The PDK used here is ASAP7 with modified .lib files: the timing, capacitance and power values were changed, while the .lef, .gds and wire RC files are unchanged. All results below are for the modified .lib, and differ from what the original PDK gives.

### config.mk
export PLATFORM = asap7
export DESIGN_NAME = brightness_selector_flat
export DESIGN_NICKNAME = d
export VERILOG_FILES = /design/src/rtl/brightness_pkg.sv /design/src/rtl/brightness_selector_if.sv /design/src/rtl/btn_debounce.sv /design/src/rtl/brightness_selector.sv /design/src/flat_wrapper.sv
export SDC_FILE = /design/constraint.sdc
export NUM_CORES = 1
export LEC_CHECK = 0
export ABC_AREA = 1
export BUFFER_PORTS_ARGS = -buffer_cell BUFx4_ASAP7_75t_R
export CAP_MARGIN = 20
export CORE_ASPECT_RATIO = 1.5
export CORE_MARGIN = 2
export CORE_UTILIZATION = 55
export CORNER = TC
export CTS_CLUSTER_DIAMETER = 25
export CTS_CLUSTER_SIZE = 12
export DETAILED_ROUTE_END_ITERATION = 12
export GPL_ROUTABILITY_DRIVEN = 0
export PLACE_DENSITY = 0.72
export SLEW_MARGIN = 0
export SYNTH_ARGS = -nofsm -noshare
export SYNTH_HDL_FRONTEND = slang
export SYNTH_SLANG_ARGS = --single-unit
export TC_NLDM_LIB_FILES = /design/modified/asap7sc7p5t_AO_RVT_TT_nldm_211120.lib /design/modified/asap7sc7p5t_INVBUF_RVT_TT_nldm_220122.lib /design/modified/asap7sc7p5t_OA_RVT_TT_nldm_211120.lib /design/modified/asap7sc7p5t_SIMPLE_RVT_TT_nldm_211120.lib /design/modified/asap7sc7p5t_SEQ_RVT_TT_nldm_220123.lib
### constraint.sdc
# times in ps, capacitances in fF
create_clock -name clk -period 330 [get_ports clk]
set_input_delay 16.5 -clock clk [delete_from_list [all_inputs] [get_ports clk]]
set_output_delay 16.5 -clock clk [all_outputs]
set_load 2 [all_outputs]
### src/rtl/brightness_pkg.sv
// Shared types and constants for the brightness selector.
//   btn_state_e : per-button debounce FSM state
//   DUTY_FULL   : duty code for full brightness
//   DUTY_OFF    : duty code for LED off (reset value)
//   next_duty() : saturating one-step update of the duty code
package brightness_pkg;

    typedef enum logic [1:0] {
        ST_IDLE         = 2'd0,
        ST_PRESS_WAIT   = 2'd1,
        ST_HELD         = 2'd2,
        ST_RELEASE_WAIT = 2'd3
    } btn_state_e;

    localparam int unsigned DUTY_W = 2;

    localparam logic [DUTY_W-1:0] DUTY_FULL = 2'b00;
    localparam logic [DUTY_W-1:0] DUTY_OFF  = 2'b11;

    // Simultaneous up/down requests cancel; the ends of the range saturate.
    function automatic logic [DUTY_W-1:0] next_duty(
        input logic [DUTY_W-1:0] cur,
        input logic              up,
        input logic              down
    );
        logic [DUTY_W-1:0] res;
        res = cur;
        if (up && !down && (cur != DUTY_FULL)) begin
            res = cur - DUTY_W'(1);
        end else if (down && !up && (cur != DUTY_OFF)) begin
            res = cur + DUTY_W'(1);
        end
        return res;
    endfunction

endpackage

### src/rtl/brightness_selector_if.sv
// Button / brightness bus between the user side and the selector.
//   btn_up, btn_down : raw push-buttons, 1 = pressed
//   duty_cycle       : registered brightness code (00 full on, 11 off)
//   level_changed    : one-cycle pulse when duty_cycle takes a new value
interface brightness_selector_if;
    import brightness_pkg::*;

    logic              btn_up;
    logic              btn_down;
    logic [DUTY_W-1:0] duty_cycle;
    logic              level_changed;

    modport master (
        output btn_up,
        output btn_down,
        input  duty_cycle,
        input  level_changed
    );

    modport slave (
        input  btn_up,
        input  btn_down,
        output duty_cycle,
        output level_changed
    );

endinterface

### src/rtl/btn_debounce.sv
// Synchronizer, debounce FSM and auto-repeat for one push-button.
//   i_clk  : clock
//   i_rst  : synchronous active-high reset
//   i_btn  : raw asynchronous button level
//   o_step : one-cycle step request (registered) on accepted press and on each repeat
module btn_debounce
    import brightness_pkg::*;
#(
    parameter int unsigned DEBOUNCE_CYCLES = 250000,
    parameter int unsigned REPEAT_CYCLES   = 12500000
) (
    input  logic i_clk,
    input  logic i_rst,
    input  logic i_btn,
    output logic o_step
);

    localparam int unsigned MAX_CYCLES = (DEBOUNCE_CYCLES > REPEAT_CYCLES) ?
                                         DEBOUNCE_CYCLES : REPEAT_CYCLES;
    localparam int unsigned CNT_W      = $clog2(MAX_CYCLES) + 1;

    localparam logic [CNT_W-1:0] DB_LAST  = CNT_W'(DEBOUNCE_CYCLES - 1);
    localparam logic [CNT_W-1:0] REP_LAST = CNT_W'(REPEAT_CYCLES - 1);

    logic             r_sync1;
    logic             r_sync2;
    btn_state_e       r_state;
    btn_state_e       w_state_nxt;
    logic [CNT_W-1:0] r_db_cnt;
    logic [CNT_W-1:0] w_db_cnt_nxt;
    logic [CNT_W-1:0] r_rep_cnt;
    logic [CNT_W-1:0] w_rep_cnt_nxt;
    logic [CNT_W-1:0] w_rep_adv;
    logic             w_step_nxt;

    // Two-flop synchronizer on the raw button.
    always_ff @(posedge i_clk) begin
        if (i_rst) begin
            r_sync1 <= 1'b0;
            r_sync2 <= 1'b0;
        end else begin
            r_sync1 <= i_btn;
            r_sync2 <= r_sync1;
        end
    end

    // Repeat counter keeps running through a release glitch, parking at its
    // last value so the next repeat fires as soon as HELD resumes.
    assign w_rep_adv = (r_rep_cnt == REP_LAST) ? r_rep_cnt : r_rep_cnt + CNT_W'(1);

    // State, counter and step registers.
    always_ff @(posedge i_clk) begin
        if (i_rst) begin
            r_state   <= ST_IDLE;
            r_db_cnt  <= '0;
            r_rep_cnt <= '0;
            o_step    <= 1'b0;
        end else begin
            r_state   <= w_state_nxt;
            r_db_cnt  <= w_db_cnt_nxt;
            r_rep_cnt <= w_rep_cnt_nxt;
            o_step    <= w_step_nxt;
        end
    end

    // Next-state and counter logic.
    always_comb begin
        w_state_nxt   = r_state;
        w_db_cnt_nxt  = r_db_cnt;
        w_rep_cnt_nxt = r_rep_cnt;
        w_step_nxt    = 1'b0;
        case (r_state)
            ST_IDLE: begin
                w_rep_cnt_nxt = '0;
                if (r_sync2) begin
                    w_state_nxt  = ST_PRESS_WAIT;
                    w_db_cnt_nxt = '0;
                end
            end
            ST_PRESS_WAIT: begin
                if (!r_sync2) begin
                    w_state_nxt = ST_IDLE;
                end else if (r_db_cnt == DB_LAST) begin
                    w_state_nxt   = ST_HELD;
                    w_step_nxt    = 1'b1;
                    w_rep_cnt_nxt = '0;
                end else begin
                    w_db_cnt_nxt = r_db_cnt + CNT_W'(1);
                end
            end
            ST_HELD: begin
                if (!r_sync2) begin
                    w_state_nxt   = ST_RELEASE_WAIT;
                    w_db_cnt_nxt  = '0;
                    w_rep_cnt_nxt = w_rep_adv;
                end else if (r_rep_cnt == REP_LAST) begin
                    w_step_nxt    = 1'b1;
                    w_rep_cnt_nxt = '0;
                end else begin
                    w_rep_cnt_nxt = w_rep_adv;
                end
            end
            ST_RELEASE_WAIT: begin
                if (r_sync2) begin
                    w_state_nxt   = ST_HELD;
                    w_rep_cnt_nxt = w_rep_adv;
                end else if (r_db_cnt == DB_LAST) begin
                    w_state_nxt   = ST_IDLE;
                    w_rep_cnt_nxt = '0;
                end else begin
                    w_db_cnt_nxt  = r_db_cnt + CNT_W'(1);
                    w_rep_cnt_nxt = w_rep_adv;
                end
            end
            default: begin
                w_state_nxt = ST_IDLE;
            end
        endcase
    end

endmodule

### src/rtl/brightness_selector.sv
// Two-button brightness control producing a 2-bit PWM duty code.
//   clk  : clock
//   rst  : synchronous active-high reset
//   bus  : slave side of brightness_selector_if
//          (btn_up/btn_down in, duty_cycle/level_changed out)
module brightness_selector
    import brightness_pkg::*;
#(
    parameter int unsigned DEBOUNCE_CYCLES = 250000,
    parameter int unsigned REPEAT_CYCLES   = 12500000
) (
    input  logic                  clk,
    input  logic                  rst,
    brightness_selector_if.slave  bus
);

    logic              w_step_up;
    logic              w_step_down;
    logic [DUTY_W-1:0] w_duty_nxt;
    logic [DUTY_W-1:0] r_duty;
    logic              r_level_changed;

    btn_debounce #(
        .DEBOUNCE_CYCLES (DEBOUNCE_CYCLES),
        .REPEAT_CYCLES   (REPEAT_CYCLES)
    ) u_deb_up (
        .i_clk  (clk),
        .i_rst  (rst),
        .i_btn  (bus.btn_up),
        .o_step (w_step_up)
    );

    btn_debounce #(
        .DEBOUNCE_CYCLES (DEBOUNCE_CYCLES),
        .REPEAT_CYCLES   (REPEAT_CYCLES)
    ) u_deb_down (
        .i_clk  (clk),
        .i_rst  (rst),
        .i_btn  (bus.btn_down),
        .o_step (w_step_down)
    );

    assign w_duty_nxt = next_duty(r_duty, w_step_up, w_step_down);

    // Level register; the pulse only fires on a real change, so saturated
    // or cancelled steps stay silent.
    always_ff @(posedge clk) begin
        if (rst) begin
            r_duty          <= DUTY_OFF;
            r_level_changed <= 1'b0;
        end else begin
            r_duty          <= w_duty_nxt;
            r_level_changed <= (w_duty_nxt != r_duty);
        end
    end

    assign bus.duty_cycle    = r_duty;
    assign bus.level_changed = r_level_changed;

endmodule

### src/flat_wrapper.sv
// flat-port wrapper written by rule: the top's interface ports become plain ports
module brightness_selector_flat import brightness_pkg::*;
#(
    parameter int unsigned DEBOUNCE_CYCLES = 250000,
    parameter int unsigned REPEAT_CYCLES   = 12500000
)
  (clk, rst, bus_btn_up, bus_btn_down, bus_duty_cycle, bus_level_changed);
  brightness_selector_if bus_i ();
  input  logic clk;
  input  logic rst;
  input wire logic [$bits(bus_i.btn_up)-1:0] bus_btn_up;
  input wire logic [$bits(bus_i.btn_down)-1:0] bus_btn_down;
  output wire logic [$bits(bus_i.duty_cycle)-1:0] bus_duty_cycle;
  output wire logic [$bits(bus_i.level_changed)-1:0] bus_level_changed;
  assign bus_i.btn_up = bus_btn_up;
  assign bus_i.btn_down = bus_btn_down;
  assign bus_duty_cycle = bus_i.duty_cycle;
  assign bus_level_changed = bus_i.level_changed;
  brightness_selector #(.DEBOUNCE_CYCLES(DEBOUNCE_CYCLES), .REPEAT_CYCLES(REPEAT_CYCLES)) u_core (.clk(clk), .rst(rst), .bus(bus_i));
endmodule
### asap7_excerpts/config.mk
# Excerpt of asap7/config.mk
# The design's config.mk overrides what is set with ?=.
export DONT_USE_CELLS          = *x1p*_ASAP7* *xp*_ASAP7*
export DONT_USE_CELLS          += SDF* ICG*
export PLACE_DENSITY ?= 0.60
export MIN_ROUTING_LAYER       ?= M2
export MIN_CLK_ROUTING_LAYER   ?= M4
export MAX_ROUTING_LAYER       ?= M7
### asap7_excerpts/tech.lef
# Excerpt of asap7/lef/asap7_tech_1x_201209.lef
LAYER M2
  TYPE ROUTING ;
  DIRECTION HORIZONTAL ;
  WIDTH 0.018 ;
  PITCH 0.045 0.036 ;
END M2
LAYER M3
  TYPE ROUTING ;
  DIRECTION VERTICAL ;
  PITCH 0.036 ;
  WIDTH 0.018 ;
END M3
LAYER M4
  TYPE ROUTING ;
  DIRECTION HORIZONTAL ;
  PITCH 0.048 ;
  WIDTH 0.024 ;
END M4
LAYER M5
  TYPE ROUTING ;
  DIRECTION VERTICAL ;
  PITCH 0.048 ;
  WIDTH 0.024 ;
END M5
LAYER M6
  TYPE ROUTING ;
  DIRECTION HORIZONTAL ;
  PITCH 0.064 ;
  WIDTH 0.032 ;
END M6
LAYER M7
  TYPE ROUTING ;
  DIRECTION VERTICAL ;
  PITCH 0.064 ;
  WIDTH 0.032 ;
  TYPE ROUTING ;
  DIRECTION VERTICAL ;
END M7
# Excerpt of asap7/lef/asap7sc7p5t_28_R_1x_220121a.lef
SITE asap7sc7p5t
  CLASS CORE ;
  SIZE 0.054 BY 0.270 ;
END asap7sc7p5t
### asap7_excerpts/setRC.tcl
# Excerpt of asap7/setRC.tcl
# Resistance in kohm and capacitance in fF, per um of wire. Final timing uses extracted values instead.
set_layer_rc -layer M2 -resistance 4.62311E-02 -capacitance 1.84542E-01
set_layer_rc -layer M3 -resistance 3.63251E-02 -capacitance 1.53955E-01
set_layer_rc -layer M4 -resistance 2.03083E-02 -capacitance 1.89434E-01
set_layer_rc -layer M5 -resistance 1.93005E-02 -capacitance 1.71593E-01
set_layer_rc -layer M6 -resistance 1.18619E-02 -capacitance 1.76146E-01
set_layer_rc -layer M7 -resistance 1.25311E-02 -capacitance 1.47030E-01
set_wire_rc -signal -resistance 3.23151E-02 -capacitance 1.73323E-01
set_wire_rc -clock -resistance 5.13971E-02 -capacitance 1.44549E-01
### asap7_excerpts/modified/cells.lib
/* modified .lib (not the original values) */
/* An excerpt, not the whole library; the values are the modified ones that the flow read. Cells:
   for some kinds of gate, the type with the most total area after synthesis of run 1. Some cells of
   the worst setup path after layout of run 1 are included. Some of that path's arcs have their
   delay table, with only the index points near the path's slews and loads. The other tables are
   samples, cut to their first index points. Units and nominal conditions, the same in each file,
   are given once. Everything else is left out. */
/* /design/modified/asap7sc7p5t_AO_RVT_TT_nldm_211120.lib (modified) */
library (asap7sc7p5t_AO_RVT_TT_nldm_211120) {
  delay_model : table_lookup;
  capacitive_load_unit (1,ff);
  leakage_power_unit : "1pW";
  time_unit : "1ps";
  voltage_unit : "1V";
  nom_voltage : 0.7;
  lu_table_template (delay_template_7x7_x1) {
    variable_1 : input_net_transition;
    variable_2 : total_output_net_capacitance;
  }
  cell (AOI21x1_ASAP7_75t_R) {
    area : 0.11664;
    leakage_power () {
      value : 257.727;
    }
    pin (Y) {
      direction : output;
      function : "(!A1 * !B) + (!A2 * !B)";
      timing () {
        related_pin : "A1";
        timing_sense : negative_unate;
        timing_type : combinational;
        cell_rise (delay_template_7x7_x1) {
          index_1 ("5, 10, 20");
          index_2 ("0.36, 0.72, 1.44");
          values ( \
            "8.22399, 9.76198, 12.7172", \
            "9.4793, 11.0027, 13.9756", \
            "11.3523, 13.1862, 16.4899" \
          );
        }
      }
    }
    pin (A1) {
      direction : input;
      capacitance : 1.13477;
    }
    pin (A2) {
      direction : input;
      capacitance : 0.982555;
    }
    pin (B) {
      direction : input;
      capacitance : 1.15706;
    }
  }
}
/* /design/modified/asap7sc7p5t_INVBUF_RVT_TT_nldm_220122.lib (modified) */
library (asap7sc7p5t_INVBUF_RVT_TT_nldm_211120) {
  lu_table_template (delay_template_7x7_x1) {
    variable_1 : input_net_transition;
    variable_2 : total_output_net_capacitance;
  }
  cell (BUFx2_ASAP7_75t_R) {
    area : 0.0729;
    leakage_power () {
      value : 253.752;
    }
    pin (Y) {
      direction : output;
      function : "A";
      timing () {
        related_pin : "A";
        timing_sense : positive_unate;
        timing_type : combinational;
        cell_rise (delay_template_7x7_x1) {
          index_1 ("5, 10");
          index_2 ("1.44, 2.88");
          values ( \
            "14.911, 17.8304", \
            "16.4762, 19.3343" \
          );
        }
      }
    }
    pin (A) {
      direction : input;
      capacitance : 0.470166;
    }
  }
  cell (INVx1_ASAP7_75t_R) {
    area : 0.04374;
    leakage_power () {
      value : 111.526;
    }
    pin (Y) {
      direction : output;
      function : "!A";
      timing () {
        related_pin : "A";
        timing_sense : negative_unate;
        timing_type : combinational;
        cell_fall (delay_template_7x7_x1) {
          index_1 ("40, 80");
          index_2 ("1.44, 2.88");
          values ( \
            "13.7234, 18.9291", \
            "18.2628, 25.5614" \
          );
        }
      }
    }
    pin (A) {
      direction : input;
      capacitance : 0.588932;
    }
  }
}
/* /design/modified/asap7sc7p5t_OA_RVT_TT_nldm_211120.lib (modified) */
library (asap7sc7p5t_OA_RVT_TT_nldm_211120) {
  lu_table_template (delay_template_7x7_x1) {
    variable_1 : input_net_transition;
    variable_2 : total_output_net_capacitance;
  }
  power_lut_template (power_template_7x7_x1) {
    variable_1 : input_transition_time;
    variable_2 : total_output_net_capacitance;
  }
  cell (OAI21x1_ASAP7_75t_R) {
    area : 0.11664;
    leakage_power () {
      value : 229.739;
    }
    pin (Y) {
      direction : output;
      function : "(!A1 * !A2) + (!B)";
      timing () {
        related_pin : "A1";
        timing_sense : negative_unate;
        timing_type : combinational;
        cell_rise (delay_template_7x7_x1) {
          index_1 ("10, 20, 40, 80");
          index_2 ("11.52, 23.04, 46.08");
          values ( \
            "34.5028, 62.9956, 119.939", \
            "36.5527, 65.0758, 121.975", \
            "40.7964, 69.2058, 126.173", \
            "49.5583, 78.055, 134.865" \
          );
        }
      }
      internal_power () {
        related_pin : "B";
        when : "(!A1 * A2)";
        rise_power (power_template_7x7_x1) {
          index_1 ("5, 10, 20");
          index_2 ("0.72, 1.44");
          values ( \
            "0.323015, 0.326485", \
            "0.313606, 0.31989", \
            "0.309518, 0.311354" \
          );
        }
      }
    }
    pin (A1) {
      direction : input;
      capacitance : 0.934416;
    }
    pin (A2) {
      direction : input;
      capacitance : 0.800097;
    }
    pin (B) {
      direction : input;
      capacitance : 1.05058;
    }
  }
}
/* /design/modified/asap7sc7p5t_SIMPLE_RVT_TT_nldm_211120.lib (modified) */
library (asap7sc7p5t_SIMPLE_RVT_TT_nldm_211120) {
  lu_table_template (delay_template_7x7_x1) {
    variable_1 : input_net_transition;
    variable_2 : total_output_net_capacitance;
  }
  power_lut_template (power_template_7x7_x1) {
    variable_1 : input_transition_time;
    variable_2 : total_output_net_capacitance;
  }
  cell (AND3x1_ASAP7_75t_R) {
    area : 0.08748;
    leakage_power () {
      value : 213.611;
    }
    pin (Y) {
      direction : output;
      function : "(A * B * C)";
      timing () {
        related_pin : "A";
        timing_sense : positive_unate;
        timing_type : combinational;
        cell_rise (delay_template_7x7_x1) {
          index_1 ("5, 10");
          index_2 ("0.72, 1.44");
          values ( \
            "21.9032, 25.6856", \
            "23.199, 27.0287" \
          );
        }
      }
    }
    pin (A) {
      direction : input;
      capacitance : 0.406931;
    }
    pin (B) {
      direction : input;
      capacitance : 0.38158;
    }
    pin (C) {
      direction : input;
      capacitance : 0.38108;
    }
  }
  cell (NAND2x1_ASAP7_75t_R) {
    area : 0.08748;
    leakage_power () {
      value : 192.507;
    }
    pin (Y) {
      direction : output;
      function : "(!A) + (!B)";
    }
    pin (A) {
      direction : input;
      capacitance : 0.722834;
    }
    pin (B) {
      direction : input;
      capacitance : 0.722942;
    }
  }
  cell (NAND2x2_ASAP7_75t_R) {
    area : 0.1458;
    pin (Y) {
      direction : output;
      function : "(!A) + (!B)";
      timing () {
        related_pin : "A";
        timing_sense : negative_unate;
        timing_type : combinational;
        cell_fall (delay_template_7x7_x1) {
          index_1 ("10, 20");
          index_2 ("2.88, 5.76, 11.52, 23.04");
          values ( \
            "11.9866, 16.5875, 25.7052, 43.9132", \
            "14.3377, 19.2801, 28.4204, 46.6172" \
          );
        }
      }
    }
    pin (A) {
      direction : input;
      capacitance : 1.4031;
    }
    pin (B) {
      direction : input;
      capacitance : 1.48885;
    }
  }
  cell (NOR2x1_ASAP7_75t_R) {
    area : 0.08748;
    leakage_power () {
      value : 155.919;
    }
    pin (Y) {
      direction : output;
      function : "(!A * !B)";
      internal_power () {
        related_pin : "B";
        rise_power (power_template_7x7_x1) {
          index_1 ("5, 10, 20");
          index_2 ("0.72, 1.44");
          values ( \
            "0.191588, 0.195343", \
            "0.185514, 0.191292", \
            "0.181343, 0.184422" \
          );
        }
      }
    }
    pin (A) {
      direction : input;
      capacitance : 0.951292;
    }
    pin (B) {
      direction : input;
      capacitance : 0.966321;
    }
  }
  cell (NOR3x1_ASAP7_75t_R) {
    area : 0.16038;
    pin (Y) {
      direction : output;
      function : "(!A * !B * !C)";
      timing () {
        related_pin : "C";
        timing_sense : negative_unate;
        timing_type : combinational;
        cell_rise (delay_template_7x7_x1) {
          index_1 ("5, 10, 20");
          index_2 ("0.72, 1.44, 2.88");
          values ( \
            "9.746, 12.0854, 16.7194", \
            "10.925, 13.2829, 17.9265", \
            "12.7952, 15.2346, 19.8972" \
          );
        }
      }
    }
    pin (A) {
      direction : input;
      capacitance : 1.25005;
    }
    pin (B) {
      direction : input;
      capacitance : 1.2143;
    }
    pin (C) {
      direction : input;
      capacitance : 1.17344;
    }
  }
  cell (OR3x1_ASAP7_75t_R) {
    area : 0.08748;
    leakage_power () {
      value : 145.216;
    }
    pin (Y) {
      direction : output;
      function : "(A) + (B) + (C)";
      timing () {
        related_pin : "A";
        timing_sense : positive_unate;
        timing_type : combinational;
        cell_fall (delay_template_7x7_x1) {
          index_1 ("20, 40");
          index_2 ("0.72, 1.44, 2.88");
          values ( \
            "20.7591, 23.27, 27.4097", \
            "24.5897, 27.1573, 31.3417" \
          );
        }
      }
    }
    pin (A) {
      direction : input;
      capacitance : 0.473207;
    }
    pin (B) {
      direction : input;
      capacitance : 0.44245;
    }
    pin (C) {
      direction : input;
      capacitance : 0.442678;
    }
  }
  cell (XOR2x2_ASAP7_75t_R) {
    area : 0.16038;
    leakage_power () {
      value : 559.95;
    }
    pin (Y) {
      direction : output;
      function : "(A * !B) + (!A * B)";
      timing () {
        related_pin : "A";
        timing_sense : positive_unate;
        timing_type : combinational;
        when : "!B";
        cell_rise (delay_template_7x7_x1) {
          index_1 ("5, 10, 20");
          index_2 ("1.44, 2.88");
          values ( \
            "17.6939, 20.6948", \
            "18.6205, 21.6193", \
            "20.3386, 23.3234" \
          );
        }
      }
    }
    pin (A) {
      direction : input;
      capacitance : 0.663003;
    }
    pin (B) {
      direction : input;
      capacitance : 0.699862;
    }
  }
}
/* /design/modified/asap7sc7p5t_SEQ_RVT_TT_nldm_220123.lib (modified) */
library (asap7sc7p5t_SEQ_RVT_TT_nldm_220123) {
  lu_table_template (delay_template_7x7) {
    variable_1 : input_net_transition;
    variable_2 : total_output_net_capacitance;
  }
  power_lut_template (passive_power_template_7x1) {
    variable_1 : input_transition_time;
  }
  cell (DFFHQNx1_ASAP7_75t_R) {
    area : 0.2916;
    leakage_power () {
      value : 408.932;
    }
    pin (QN) {
      direction : output;
      function : "IQN";
      timing () {
        related_pin : "CLK";
        timing_sense : non_unate;
        timing_type : rising_edge;
        cell_rise (delay_template_7x7) {
          index_1 ("10, 20");
          index_2 ("2.88, 5.76");
          values ( \
            "56.5136, 68.7549", \
            "59.5117, 71.754" \
          );
        }
      }
    }
    pin (CLK) {
      direction : input;
      capacitance : 0.455747;
      internal_power () {
        when : "(!D * !QN)";
        fall_power (passive_power_template_7x1) {
          index_1 ("5, 10");
          values ( \
            "0.384471, 0.382171" \
          );
        }
      }
    }
    pin (D) {
      direction : input;
      capacitance : 0.536469;
    }
    ff (IQN,IQNN) {
      clocked_on : "CLK";
      next_state : "!D";
    }
  }
}
# results with the modified .lib
======== Cells and area after synthesis of run 1, for the excerpt's cell types ========
cells by type
  library cell                   number  total area (um^2)
  DFFHQNx1                       113     32.951
  OAI21x1                        145     16.913
  NOR2x1                         142     12.422
  NAND2x1                        108     9.448
  INVx1                          178     7.786
  OR3x1                          73      6.386
  NOR3x1                         39      6.255
  XOR2x2                         31      4.972
  BUFx2                          27      1.968
  AOI21x1                        13      1.516
  AND3x1                         11      0.962
  NAND2x2                        4       0.583
  types not in the excerpt (20)  202     20.835
  total                          1086    122.997

======== Worst setup path after layout of run 1, arc by arc ========
Extracted parasitics: loads include the wires, and delays are computed at the effective capacitance, not at the whole load.
launch
  path kind ............................... reg-to-reg
  launch clock arrival .................... 67.4 ps
arc by arc
  library cell  pins     edges       input wire delay (ps)  input slew (ps)  output load (fF)  arc delay (ps)
  DFFHQNx1      CLK->QN  rise->rise  0.0                    11.4             4.61              64.1
  INVx1         A->Y     rise->fall  0.4                    49.1             2.66              19.5
  OR3x1         A->Y     fall->fall  0.1                    22.6             1.27              23.1
  NOR3x1        C->Y     fall->rise  0.1                    11.3             1.51              13.7
  NAND2x2       A->Y     rise->fall  0.1                    18.4             6.42              19.5
  OAI21x1       A2->Y    fall->rise  0.9                    27.7             8.36              29.0
  INVx2         A->Y     rise->fall  1.3                    54.0             7.46              23.4
  OAI21x1       A1->Y    fall->rise  0.6                    29.3             19.47             57.1
  NOR2x2        A->Y     rise->fall  2.9                    116.1            0.58              20.0
at the end point
  arrival ................................. 343.4 ps
  data required time ...................... 389.9 ps
  path slack .............................. 46.5 ps

# results with the modified .lib
==> run_results.csv, run 1 <==
group,metric,value,unit
cts,cts_buffer_depth,2,
sta,finalWorstSetupSlack,46.5,ps
grt,grt_pass1_wl,3570,um
power,power,0.000653,W
critical_path,worst-r2r-cell-count,8,
floorplan,dieHeight,22.3,um
cts,clkLatencyLatePin,69,ps
sta,worst_pin_slew,116,ps
sta,holdWs,5.97,ps
sta,layout_min_cycle_time,283,ps
critical_path,cpMaxStageDelayCell,"DFFHQNx1",
critical_path,critPathKind,"flip-flop to flip-flop",
drt,routed-wl-m4,92,um
yosys,synthSimpleGateAreaFrac,37.4,%
grt,grt_pass1_vias,7836,
grt,grtUsageTotal,7.34,%
cts,clkTransAtPathRegs,12,ps
yosys,seq_area_frac_synth,26.8,%
layout,syn_to_final_growth,4.73,%
yosys,synth_comb_area_leader,"simple AND/OR/NAND/NOR gates",
yosys,synthFlopType,"DFFHQNx1",
critical_path,required,390,ps
placed_design,port-buffer-count,6,
critical_path,critPathLaunch,"u_core.u_deb_down.r_db_cnt[13]",
drt,drc,0,
critical_path,path_cells,"INVx1 > OR3x1 > NOR3x1 > NAND2x2 > OAI21x1 > INVx2 > OAI21x1 > NOR2x2",
layout,insertedDiodeCount,0,
sta,rsz0062_at_grt,"no",
drt,wl,2120,um
power,ir_worst_vdd,2.50,mV
sta,period_share,85.9,%
yosys,syn-num-nets,1090,
yosys,async_flop_share,0,%
power,power_leakage,210,nW
cts,numCtsBuffers,17,
yosys,yosys.area_share.adder,0,%
critical_path,worst_path_largest_cell_delay,64,ps
critical_path,start_kind,"flip-flop",
yosys,synth_cell_types,32,
drt,routed_via_density,6.66,
drt,wl_m3,1220,um
layout,nNetsFinal,1079,
drt,vias,8127,
placed_design,dpl.hpwl,1600,um
critical_path,reg2reg_slack,47,ps
critical_path,critPathBufInv,2,
critical_path,worst-path-max-fanout,10,
yosys,synth_compound_area_share,19.3,%
drt,firstDrtPassIters,3,
yosys,yosysTopAreaCell,"DFFHQNx1",
critical_path,cp.arrival,343,ps
floorplan,io_pins,7,
grt,grt_overflow,0,
hold_path,min_path_type,"input port to flip-flop",
drt,drt_iter0_drc,150,
critical_path,crit_top_cell,"OAI21x1",
yosys,syn_area,123,um2
layout,post-route-util,58.6,%
critical_path,r2r_end,"u_core.u_deb_down.r_rep_cnt[1]",
sta,max_freq,3530,MHz
cts,htreeDepth,4,
drt,wl_m2,775,um
run,timing.max_cap.violations,0,
sta,finalHoldViolCount,0,
cts,cts_tree,"done",
yosys,yosysTopAreaCellShare,26.8,%
critical_path,path_depth,8,
yosys,syn_inst,1086,
drt,ant_nets,0,
sta,finalSetupTns,0,ps
layout,drive_gt1_share,18.7,%
yosys,ys_warn_count,1,
sta,clock_skew,4.18,ps
yosys,synth_area_leaders,"DFFHQNx1, OAI21x1, NOR2x1, NAND2x1, INVx1",
power,p_per_area,5070,nW/um2
cts,clkSinkCount,113,
sta,setup_violations,0,
cts,cts_resized,0,
drt,wl_per_cell,1.73,um
yosys,syn_avg_cell_area,0.113,um2
yosys,synth_xor_area_share,4.95,%
outcome,status,"finished, final reports clean",
cts,post-cts-setup-buffers,0,
grt,grt_max_degree,34,
critical_path,endpoint,"u_core.u_deb_down.r_rep_cnt[1]",
yosys,ys_ff_latch,113,
floorplan,die_area,362,um2
critical_path,cp-end-kind,"flip-flop",
sta,slew_headroom,63.7,%
placed_design,place_ws,51.5,ps
cts,cts_root_buffer,"BUFx4",
sta,finalMaxSlewViolations,0,
critical_path,cpLargestDelayFamily,"compound AO/OA/AOI/OAI gates",
floorplan,row_count,67,
floorplan,initial_core_util,56.0,%
floorplan,core-area,220,um2
critical_path,r2r_start,"u_core.u_deb_down.r_db_cnt[13]",
floorplan,die_w,16.2,um
-- stage by stage --
step | std cells | area, um2
finish | 1221 | 129
floorplan | 1086 | 123
detailed placement | 1182 | 124
global route | 1221 | 129
CTS | 1219 | 129
global placement | 1182 | 124
-- report_power, final --
part	internal, W	leakage (nW)	total, W	switching [W]
Combinational	0.00000576	154	0.0000262	0.0000202
Clock	0.000179	12.1	0.000350	0.000171
Sequential	0.000275	44.0	0.000277	0.00000161
-- how the worst min path moves through the flow --
stage                                          from                        endpoint  slack [ps]  cells after the start
after detailed placement  u_core.u_deb_down.r_sync1       u_core.u_deb_down.r_sync2          44                      1
final                                           rst  u_core.u_deb_down.r_db_cnt[18]           6                      5
after global routing                            rst  u_core.u_deb_down.r_db_cnt[18]           4                      5
after global placement    u_core.u_deb_down.r_sync1       u_core.u_deb_down.r_sync2          43                      1
after floorplan                        bus_btn_down       u_core.u_deb_down.r_sync1          24                      1
after CTS                              bus_btn_down       u_core.u_deb_down.r_sync1        0.06                      4
-- kinds of logic (layout without fill, tap and decap cells) --
| kind of cell | count (synthesis) | count (layout) |
|---|---|---|
| compound gates | 206 | 206 |
| xor+xnor | 38 | 38 |
| buf+inv | 256 | 257 |
| flops | 113 | 113 |
| simple gates | 473 | 473 |
-- layout make-up --
type	instances	area, um2
Tap cell	134	3.91
Sequential cell	113	33.0
Clock inverter	9	0.685
Fill cell	1259	91.0
Inverter	199	9.04
Clock buffer	22	3.91
Multi-Input combinational cell	717	75.9
Timing Repair Buffer	27	2.45
-- tightest hold or removal path: cells and delay by family --
kind                   cells  cell delay (ps)
buffers and inverters      2               33
AO/OA/AOI/OAI              1               17
AND/OR/NAND/NOR            2               19
-- cells in the final DEF, fill, tap and decap left out, types with 24 or more instances in the layout --
cell,n
DFFHQNx1,113
INVx1,177
OR2x2,26
OR4x1,43
NOR3x1,39
XOR2x2,31
INVx2,24
OAI21x1,145
NAND2x1,108
OR3x1,73
NOR2x1,142
-- flip-flops by register name, summed over array words and instances, names as in the netlist --
signal and count:
u_core.u_deb_down.r_state 2, u_core.u_deb_up.r_sync1 1, u_core.u_deb_up.r_rep_cnt 25, u_core.u_deb_up.r_db_cnt 25
u_core.u_deb_up.r_sync2 1, u_core.u_deb_down.o_step 1, u_core.bus.level_changed 1, u_core.u_deb_up.o_step 1
u_core.u_deb_down.r_sync2 1, u_core.u_deb_down.r_sync1 1, u_core.u_deb_up.r_state 2, u_core.u_deb_down.r_db_cnt 25
u_core.bus.duty_cycle 2, u_core.u_deb_down.r_rep_cnt 25
-- per-layer routing --
layer	share of wire, %	GRT usage, %
M3	57	17.4
M2	37	14.4
M7	0	0
M4	4.3	1.56
M6	0	0
M5	1.5	1.59
-- cell usage after synthesis, types with 3 or more instances --
library cell,n
INVx1,178
OAI21x1,145
NOR2x1,142
DFFHQNx1,113
NAND2x1,108
OR3x1,73
OR4x1,43
NOR3x1,39
XOR2x2,31
BUFx2,27
OR2x2,26
INVx2,20
OA211x2,19
BUFx3,17
OA21x2,17
AOI21x1,13
AND3x1,11
NOR2x2,11
AO21x1,8
AND2x2,7
XNOR2x2,7
BUFx6f,6
BUFx4f,5
AND4x1,4
NAND2x2,4
OR5x1,3
-- timing repair --
item	CTS	global route
hold endpoints to repair	10	2
endpoints found under the setup margin	0	0
hold buffers	6	2
No activity file was read; power rests on OpenSTA's default activity.
==> run 2, diff against run 1 <==
- PLACE_DENSITY: 0.72 -> 0.76
# results with the modified .lib
==> run_results.csv, run 2 (same netlist as run 1, synthesis figures left out) <==
group,metric,value,unit
drt,wl_per_cell,1.67,um
floorplan,row_count,67,
sta,setup_violations,0,
drt,vias,8207,
layout,insertedDiodeCount,0,
cts,cts_tree,"done",
placed_design,place_area,124,um2
sta,slew_headroom,63.2,%
drt,routed-wl-m4,100,um
cts,cts_resized,0,
floorplan,die_w,16.2,um
sta,finalHoldViolCount,0,
cts,cts_root_buffer,"BUFx4",
cts,htreeDepth,4,
critical_path,cp.arrival,338,ps
cts,post-cts-setup-buffers,0,
drt,firstDrtPassIters,4,
power,ir_worst_vdd,1.82,mV
drt,ant_nets,0,
cts,cts_buffer_depth,2,
drt,wl_m2,741,um
sta,finalSetupTns,0,ps
sta,finalMaxSlewViolations,0,
layout,nNetsFinal,1077,
floorplan,core-area,220,um2
grt,grt_max_degree,34,
sta,worst_pin_slew,118,ps
layout,drive_gt1_share,18.6,%
sta,layout_min_cycle_time,281,ps
sta,clock_skew,5.84,ps
critical_path,worst-path-max-fanout,17,
drt,drc,0,
sta,max_freq,3560,MHz
floorplan,io_pins,7,
power,p_per_area,5120,nW/um2
layout,fill_cells,1195,
power,p_int,0.000456,W
power,switching_share,30.8,%
placed_design,dpl.hpwl,1530,um
power,power_leakage,210,nW
drt,wl_m3,1170,um
floorplan,die_area,362,um2
layout,layout_commonest_cell,"INVx1",
grt,grt_pass1_vias,7697,
grt,grt_pass1_wl,3410,um
grt,grtUsageTotal,6.98,%
cts,numCtsBuffers,17,
power,comb_power_share,4.0,%
layout,syn_to_final_growth,4.73,%
layout,final_cell_mix,"INVx1, OAI21x1, NOR2x1, DFFHQNx1, NAND2x1",
hold_path,min_path_type,"input port to flip-flop",
power,power.net_switching,0.000203,W
critical_path,start_kind,"flip-flop",
sta,period_share,85.0,%
run,timing.max_cap.violations,0,
cts,clkTransAtPathRegs,12,ps
drt,drt_iter0_drc,116,
critical_path,required,388,ps
outcome,status,"finished, final reports clean",
critical_path,critPathKind,"flip-flop to flip-flop",
sta,holdWs,4.35,ps
sta,rsz0062_at_grt,"no",
floorplan,dieHeight,22.3,um
placed_design,port-buffer-count,6,
drt,wl,2040,um
drt,routed_via_density,6.73,
cts,clkSinkCount,113,
floorplan,initial_core_util,56.0,%
cts,holdBufCountCts,6,
power,clkPwrFrac,54.2,%
power,seqPwrFrac,41.8,%
critical_path,cp-end-kind,"flip-flop",
grt,grt_overflow,0,
layout,stdcell_area,129,um2
cts,clkLatencyLatePin,71,ps
## run 2: cell types whose count changed in the layout (fill, tap and decap cells not counted), sizes merged
cell	before	now
INV	208	211
BUF	49	45
## run 2: routing by layer
metal  part of all wire (%)  global-route usage, %
M7                        0                      0
M4                      4.9                   1.55
M5                      1.5                   1.70
M2                       36                   13.8
M3                       57                   16.3
M6                        0                      0
## run 2: path summary, 6_finish.rpt
kind / from / end / slack, ps / depth (start not counted)
min: rst / u_core.u_deb_down.r_db_cnt[20] / 4 / 3
max reg2reg: u_core.u_deb_down.r_db_cnt[9] / u_core.u_deb_down.r_db_cnt[11] / 49 / 10
max: u_core.u_deb_down.r_db_cnt[9] / u_core.u_deb_down.r_db_cnt[11] / 49 / 10
min reg2reg: u_core.u_deb_down.r_sync1 / u_core.u_deb_down.r_sync2 / 40 / 1
## run 2: power groups by stage
stage                     clock network (W)  registers, W  logic [W]
after floorplan                           0      0.000283  0.0000233
after global placement                    0      0.000283  0.0000254
after detailed placement                  0      0.000283  0.0000254
after CTS                          0.000363      0.000276  0.0000263
after global routing               0.000380      0.000276  0.0000278
final                              0.000358      0.000276  0.0000264
## run 2: through the flow
stage               instances  total power, W  util, %  worst slack (ps)
global route             1220        0.000683     58.6              39.4
floorplan                1086        0.000306        -              97.7
global placement         1181        0.000309     56.2              55.4
finish                   1220        0.000660     58.6              49.5
CTS                      1219        0.000665     58.6              49.4
detailed placement       1181        0.000309     56.2              52.1
## run 2: layout make-up
cell class | instances | area [um2] | area share, %
tap | 134 | 3.91 | 3.03
clock inverter | 12 | 1.02 | 0.792
multi-input combinational | 717 | 75.9 | 58.9
timing repair buffer | 25 | 2.35 | 1.82
clock buffer | 20 | 3.67 | 2.85
sequential | 113 | 33.0 | 25.6
inverter | 199 | 9.04 | 7.02
## run 2: worst max-delay path: stages, from the launching register on
cell      delay [ps]
DFFHQNx1          63
INVx1             17
OR4x1             29
NOR3x1            12
NAND2x2           19
OAI21x1           49
BUFx3             41
NAND2x1           13
INVx1              9
OAI21x1            5
INVx1              7
==> run 3, diff against run 2 <==
- CORE_UTILIZATION: 55 -> 60
- PLACE_DENSITY: 0.76 -> 0.82
- REMOVE_ABC_BUFFERS: not set -> 1
# results with the modified .lib
==> run_results.csv, run 3 (same netlist as run 1, synthesis figures left out) <==
group,metric,value,unit
outcome,status,"finished, final reports clean",
floorplan,core-area,201,um2
hold_path,hold_depth,5,
cts,clkSinkCount,113,
sta,slew_headroom,62.9,%
layout,drive_gt1_share,18.8,%
hold_path,min_from,"rst",
drt,routed_via_density,6.78,
critical_path,critPathBufInv,2,
power,power_leakage,210,nW
layout,nNetsFinal,1080,
layout,insertedDiodeCount,0,
sta,worst_pin_slew,119,ps
grt,grt_overflow,0,
drt,vias,8251,
placed_design,port-buffer-count,6,
drt,ant_nets,0,
power,switching_share,31.4,%
cts,clkTransAtPathRegs,13,ps
critical_path,critPathKind,"flip-flop to flip-flop",
grt,grt_pass1_wl,3450,um
critical_path,start_kind,"flip-flop",
sta,rsz0062_at_grt,"no",
critical_path,cp.arrival,335,ps
grt,grt_max_degree,42,
cts,cts_root_buffer,"BUFx4",
layout,post-route-util,64.3,%
layout,final_cell_mix,"INVx1, OAI21x1, NOR2x1, DFFHQNx1, NAND2x1",
sta,layout_min_cycle_time,276,ps
hold_path,min_path_type,"input port to flip-flop",
sta,period_share,83.6,%
cts,cts_tree,"done",
floorplan,initial_core_util,61.3,%
cts,cts_resized,0,
drt,firstDrtPassIters,3,
power,p_per_area,5140,nW/um2
cts,htreeDepth,4,
critical_path,worst-r2r-cell-count,11,
layout,fill_cells,1080,
sta,setup_violations,0,
sta,finalHoldViolCount,0,
floorplan,io_pins,7,
power,seqPwrFrac,41.7,%
critical_path,r2r_start,"u_core.u_deb_up.r_db_cnt[8]",
floorplan,row_count,64,
cts,clkLatencyLatePin,69,ps
critical_path,worst-path-max-fanout,33,
placed_design,placed_cells,1176,
floorplan,die_w,15.7,um
critical_path,cpMaxStageDelayCell,"DFFHQNx1",
drt,wl,2070,um
critical_path,worst_path_largest_cell_delay,68,ps
critical_path,required,389,ps
power,power.net_switching,0.000208,W
hold_path,worstHoldEndpoint,"u_core.u_deb_down.r_db_cnt[18]",
layout,layout_commonest_cell,"INVx1",
grt,grtUsageTotal,7.69,%
sta,finalMaxSlewViolations,0,
grt,grt_pass1_vias,7696,
critical_path,r2r_end,"u_core.u_deb_up.r_db_cnt[19]",
power,p_int,0.000454,W
cts,numCtsBuffers,17,
critical_path,crit_top_cell,"NOR2x1",
critical_path,cpLargestDelayFamily,"simple AND/OR/NAND/NOR gates",
run,timing.max_cap.violations,0,
drt,drc,0,
layout,syn_to_final_growth,4.81,%
sta,max_freq,3620,MHz
critical_path,reg2reg_slack,54,ps
drt,drt_iter0_drc,90,
critical_path,cp-end-kind,"flip-flop",
sta,clock_skew,4.19,ps
cts,cts_buffer_depth,2,
critical_path,path_cells,"NAND2x2 > NOR2x1 > NAND2x1 > NOR2x1 > NAND2x2 > OAI21x1 > BUFx3 > OR3x1 > OAI21x1 > INVx1 > NOR2x1",
power,clkPwrFrac,54.4,%
floorplan,dieHeight,21.5,um
placed_design,dpl.hpwl,1540,um
layout,fin_cells,1217,
cts,post-cts-setup-buffers,0,
power,ir_worst_vdd,2.48,mV
power,comb_power_share,3.9,%
floorplan,die_area,338,um2
drt,wl_per_cell,1.70,um
[run 3: cell types whose count changed in the layout (fill, tap and decap cells not counted), sizes merged]
cell	delta
BUF	+3
CKINVDC	+1
INV	-1
[run 3: worst reg2reg max path, stage delays in order, from the launching register on]
cell and delay, ps:
DFFHQNx1 68, NAND2x2 25, NOR2x1 11, NAND2x1 16, NOR2x1 13, NAND2x2 17, OAI21x1 10, BUFx3 38
OR3x1 46, OAI21x1 8, INVx1 7, NOR2x1 7
[run 3: stage by stage]
stage	area [um2]	setup slack [ps]	total power, W	hold slack (ps)	TNS (ps)
after floorplan	118	-11.4	0.000300	11.5	-29.3
after global routing	129	41.4	0.000680	1.40	0
final	129	54.1	0.000663	6.64	0
after CTS	129	60.3	0.000664	1.01	0
after global placement	123	64.5	0.000308	37.2	0
after detailed placement	123	58.5	0.000308	37.5	0
[run 3: power groups by stage]
stage / Sequential [W] / Combinational, W / Clock (W)
2_1_floorplan: 0.000283 / 0.0000166 / 0
3_3_place_gp: 0.000284 / 0.0000246 / 0
3_5_place_dp: 0.000284 / 0.0000248 / 0
4_1_cts: 0.000277 / 0.0000259 / 0.000361
5_1_grt: 0.000276 / 0.0000273 / 0.000377
6_report: 0.000276 / 0.0000258 / 0.000360
[run 3: final cells by class]
| type | count | area, um2 | area share (%) |
|---|---|---|---|
| clock buffers | 20 | 3.63 | 2.82 |
| multi-input cells | 717 | 75.9 | 58.9 |
| inverters | 199 | 9.04 | 7.01 |
| flip-flops and latches | 113 | 33.0 | 25.6 |
| repair buffers | 28 | 2.46 | 1.91 |
| well taps | 128 | 3.73 | 2.90 |
| clock inverters | 12 | 1.22 | 0.950 |
[run 3: how the worst max path moves through the flow]
stage	startpoint	to	slack [ps]	cells after the start
detailed placement	u_core.u_deb_up.r_db_cnt[8]	u_core.u_deb_up.r_db_cnt[19]	59	11
global placement	u_core.u_deb_up.r_db_cnt[8]	u_core.u_deb_up.r_db_cnt[19]	64	11
global route	u_core.u_deb_up.r_db_cnt[8]	u_core.u_deb_up.r_db_cnt[18]	41	11
CTS	u_core.u_deb_up.r_db_cnt[8]	u_core.u_deb_up.r_db_cnt[22]	60	11
finish	u_core.u_deb_up.r_db_cnt[8]	u_core.u_deb_up.r_db_cnt[19]	54	11
floorplan	u_core.u_deb_up.r_db_cnt[0]	u_core.u_deb_up.r_db_cnt[10]	-11	9
[run 3: routing by layer]
| metal | global-route usage (%) | vias to the layer above | routed length (um) |
|---|---|---|---|
| M7 | 0 | - | 0 |
| M2 | 14.8 | 4490 | 738 |
| M1 | - | 3450 | - |
| M3 | 18.2 | 274 | 1190 |
| M4 | 1.61 | 37 | 105 |
| M6 | 0 | 0 | 0 |
| M5 | 2.04 | 0 | 37 |
[run 3: timing repair]
action                                 CTS  global route
endpoints found under the hold margin    5             1
hold buffers                             8             1
setup endpoints to repair                0             0
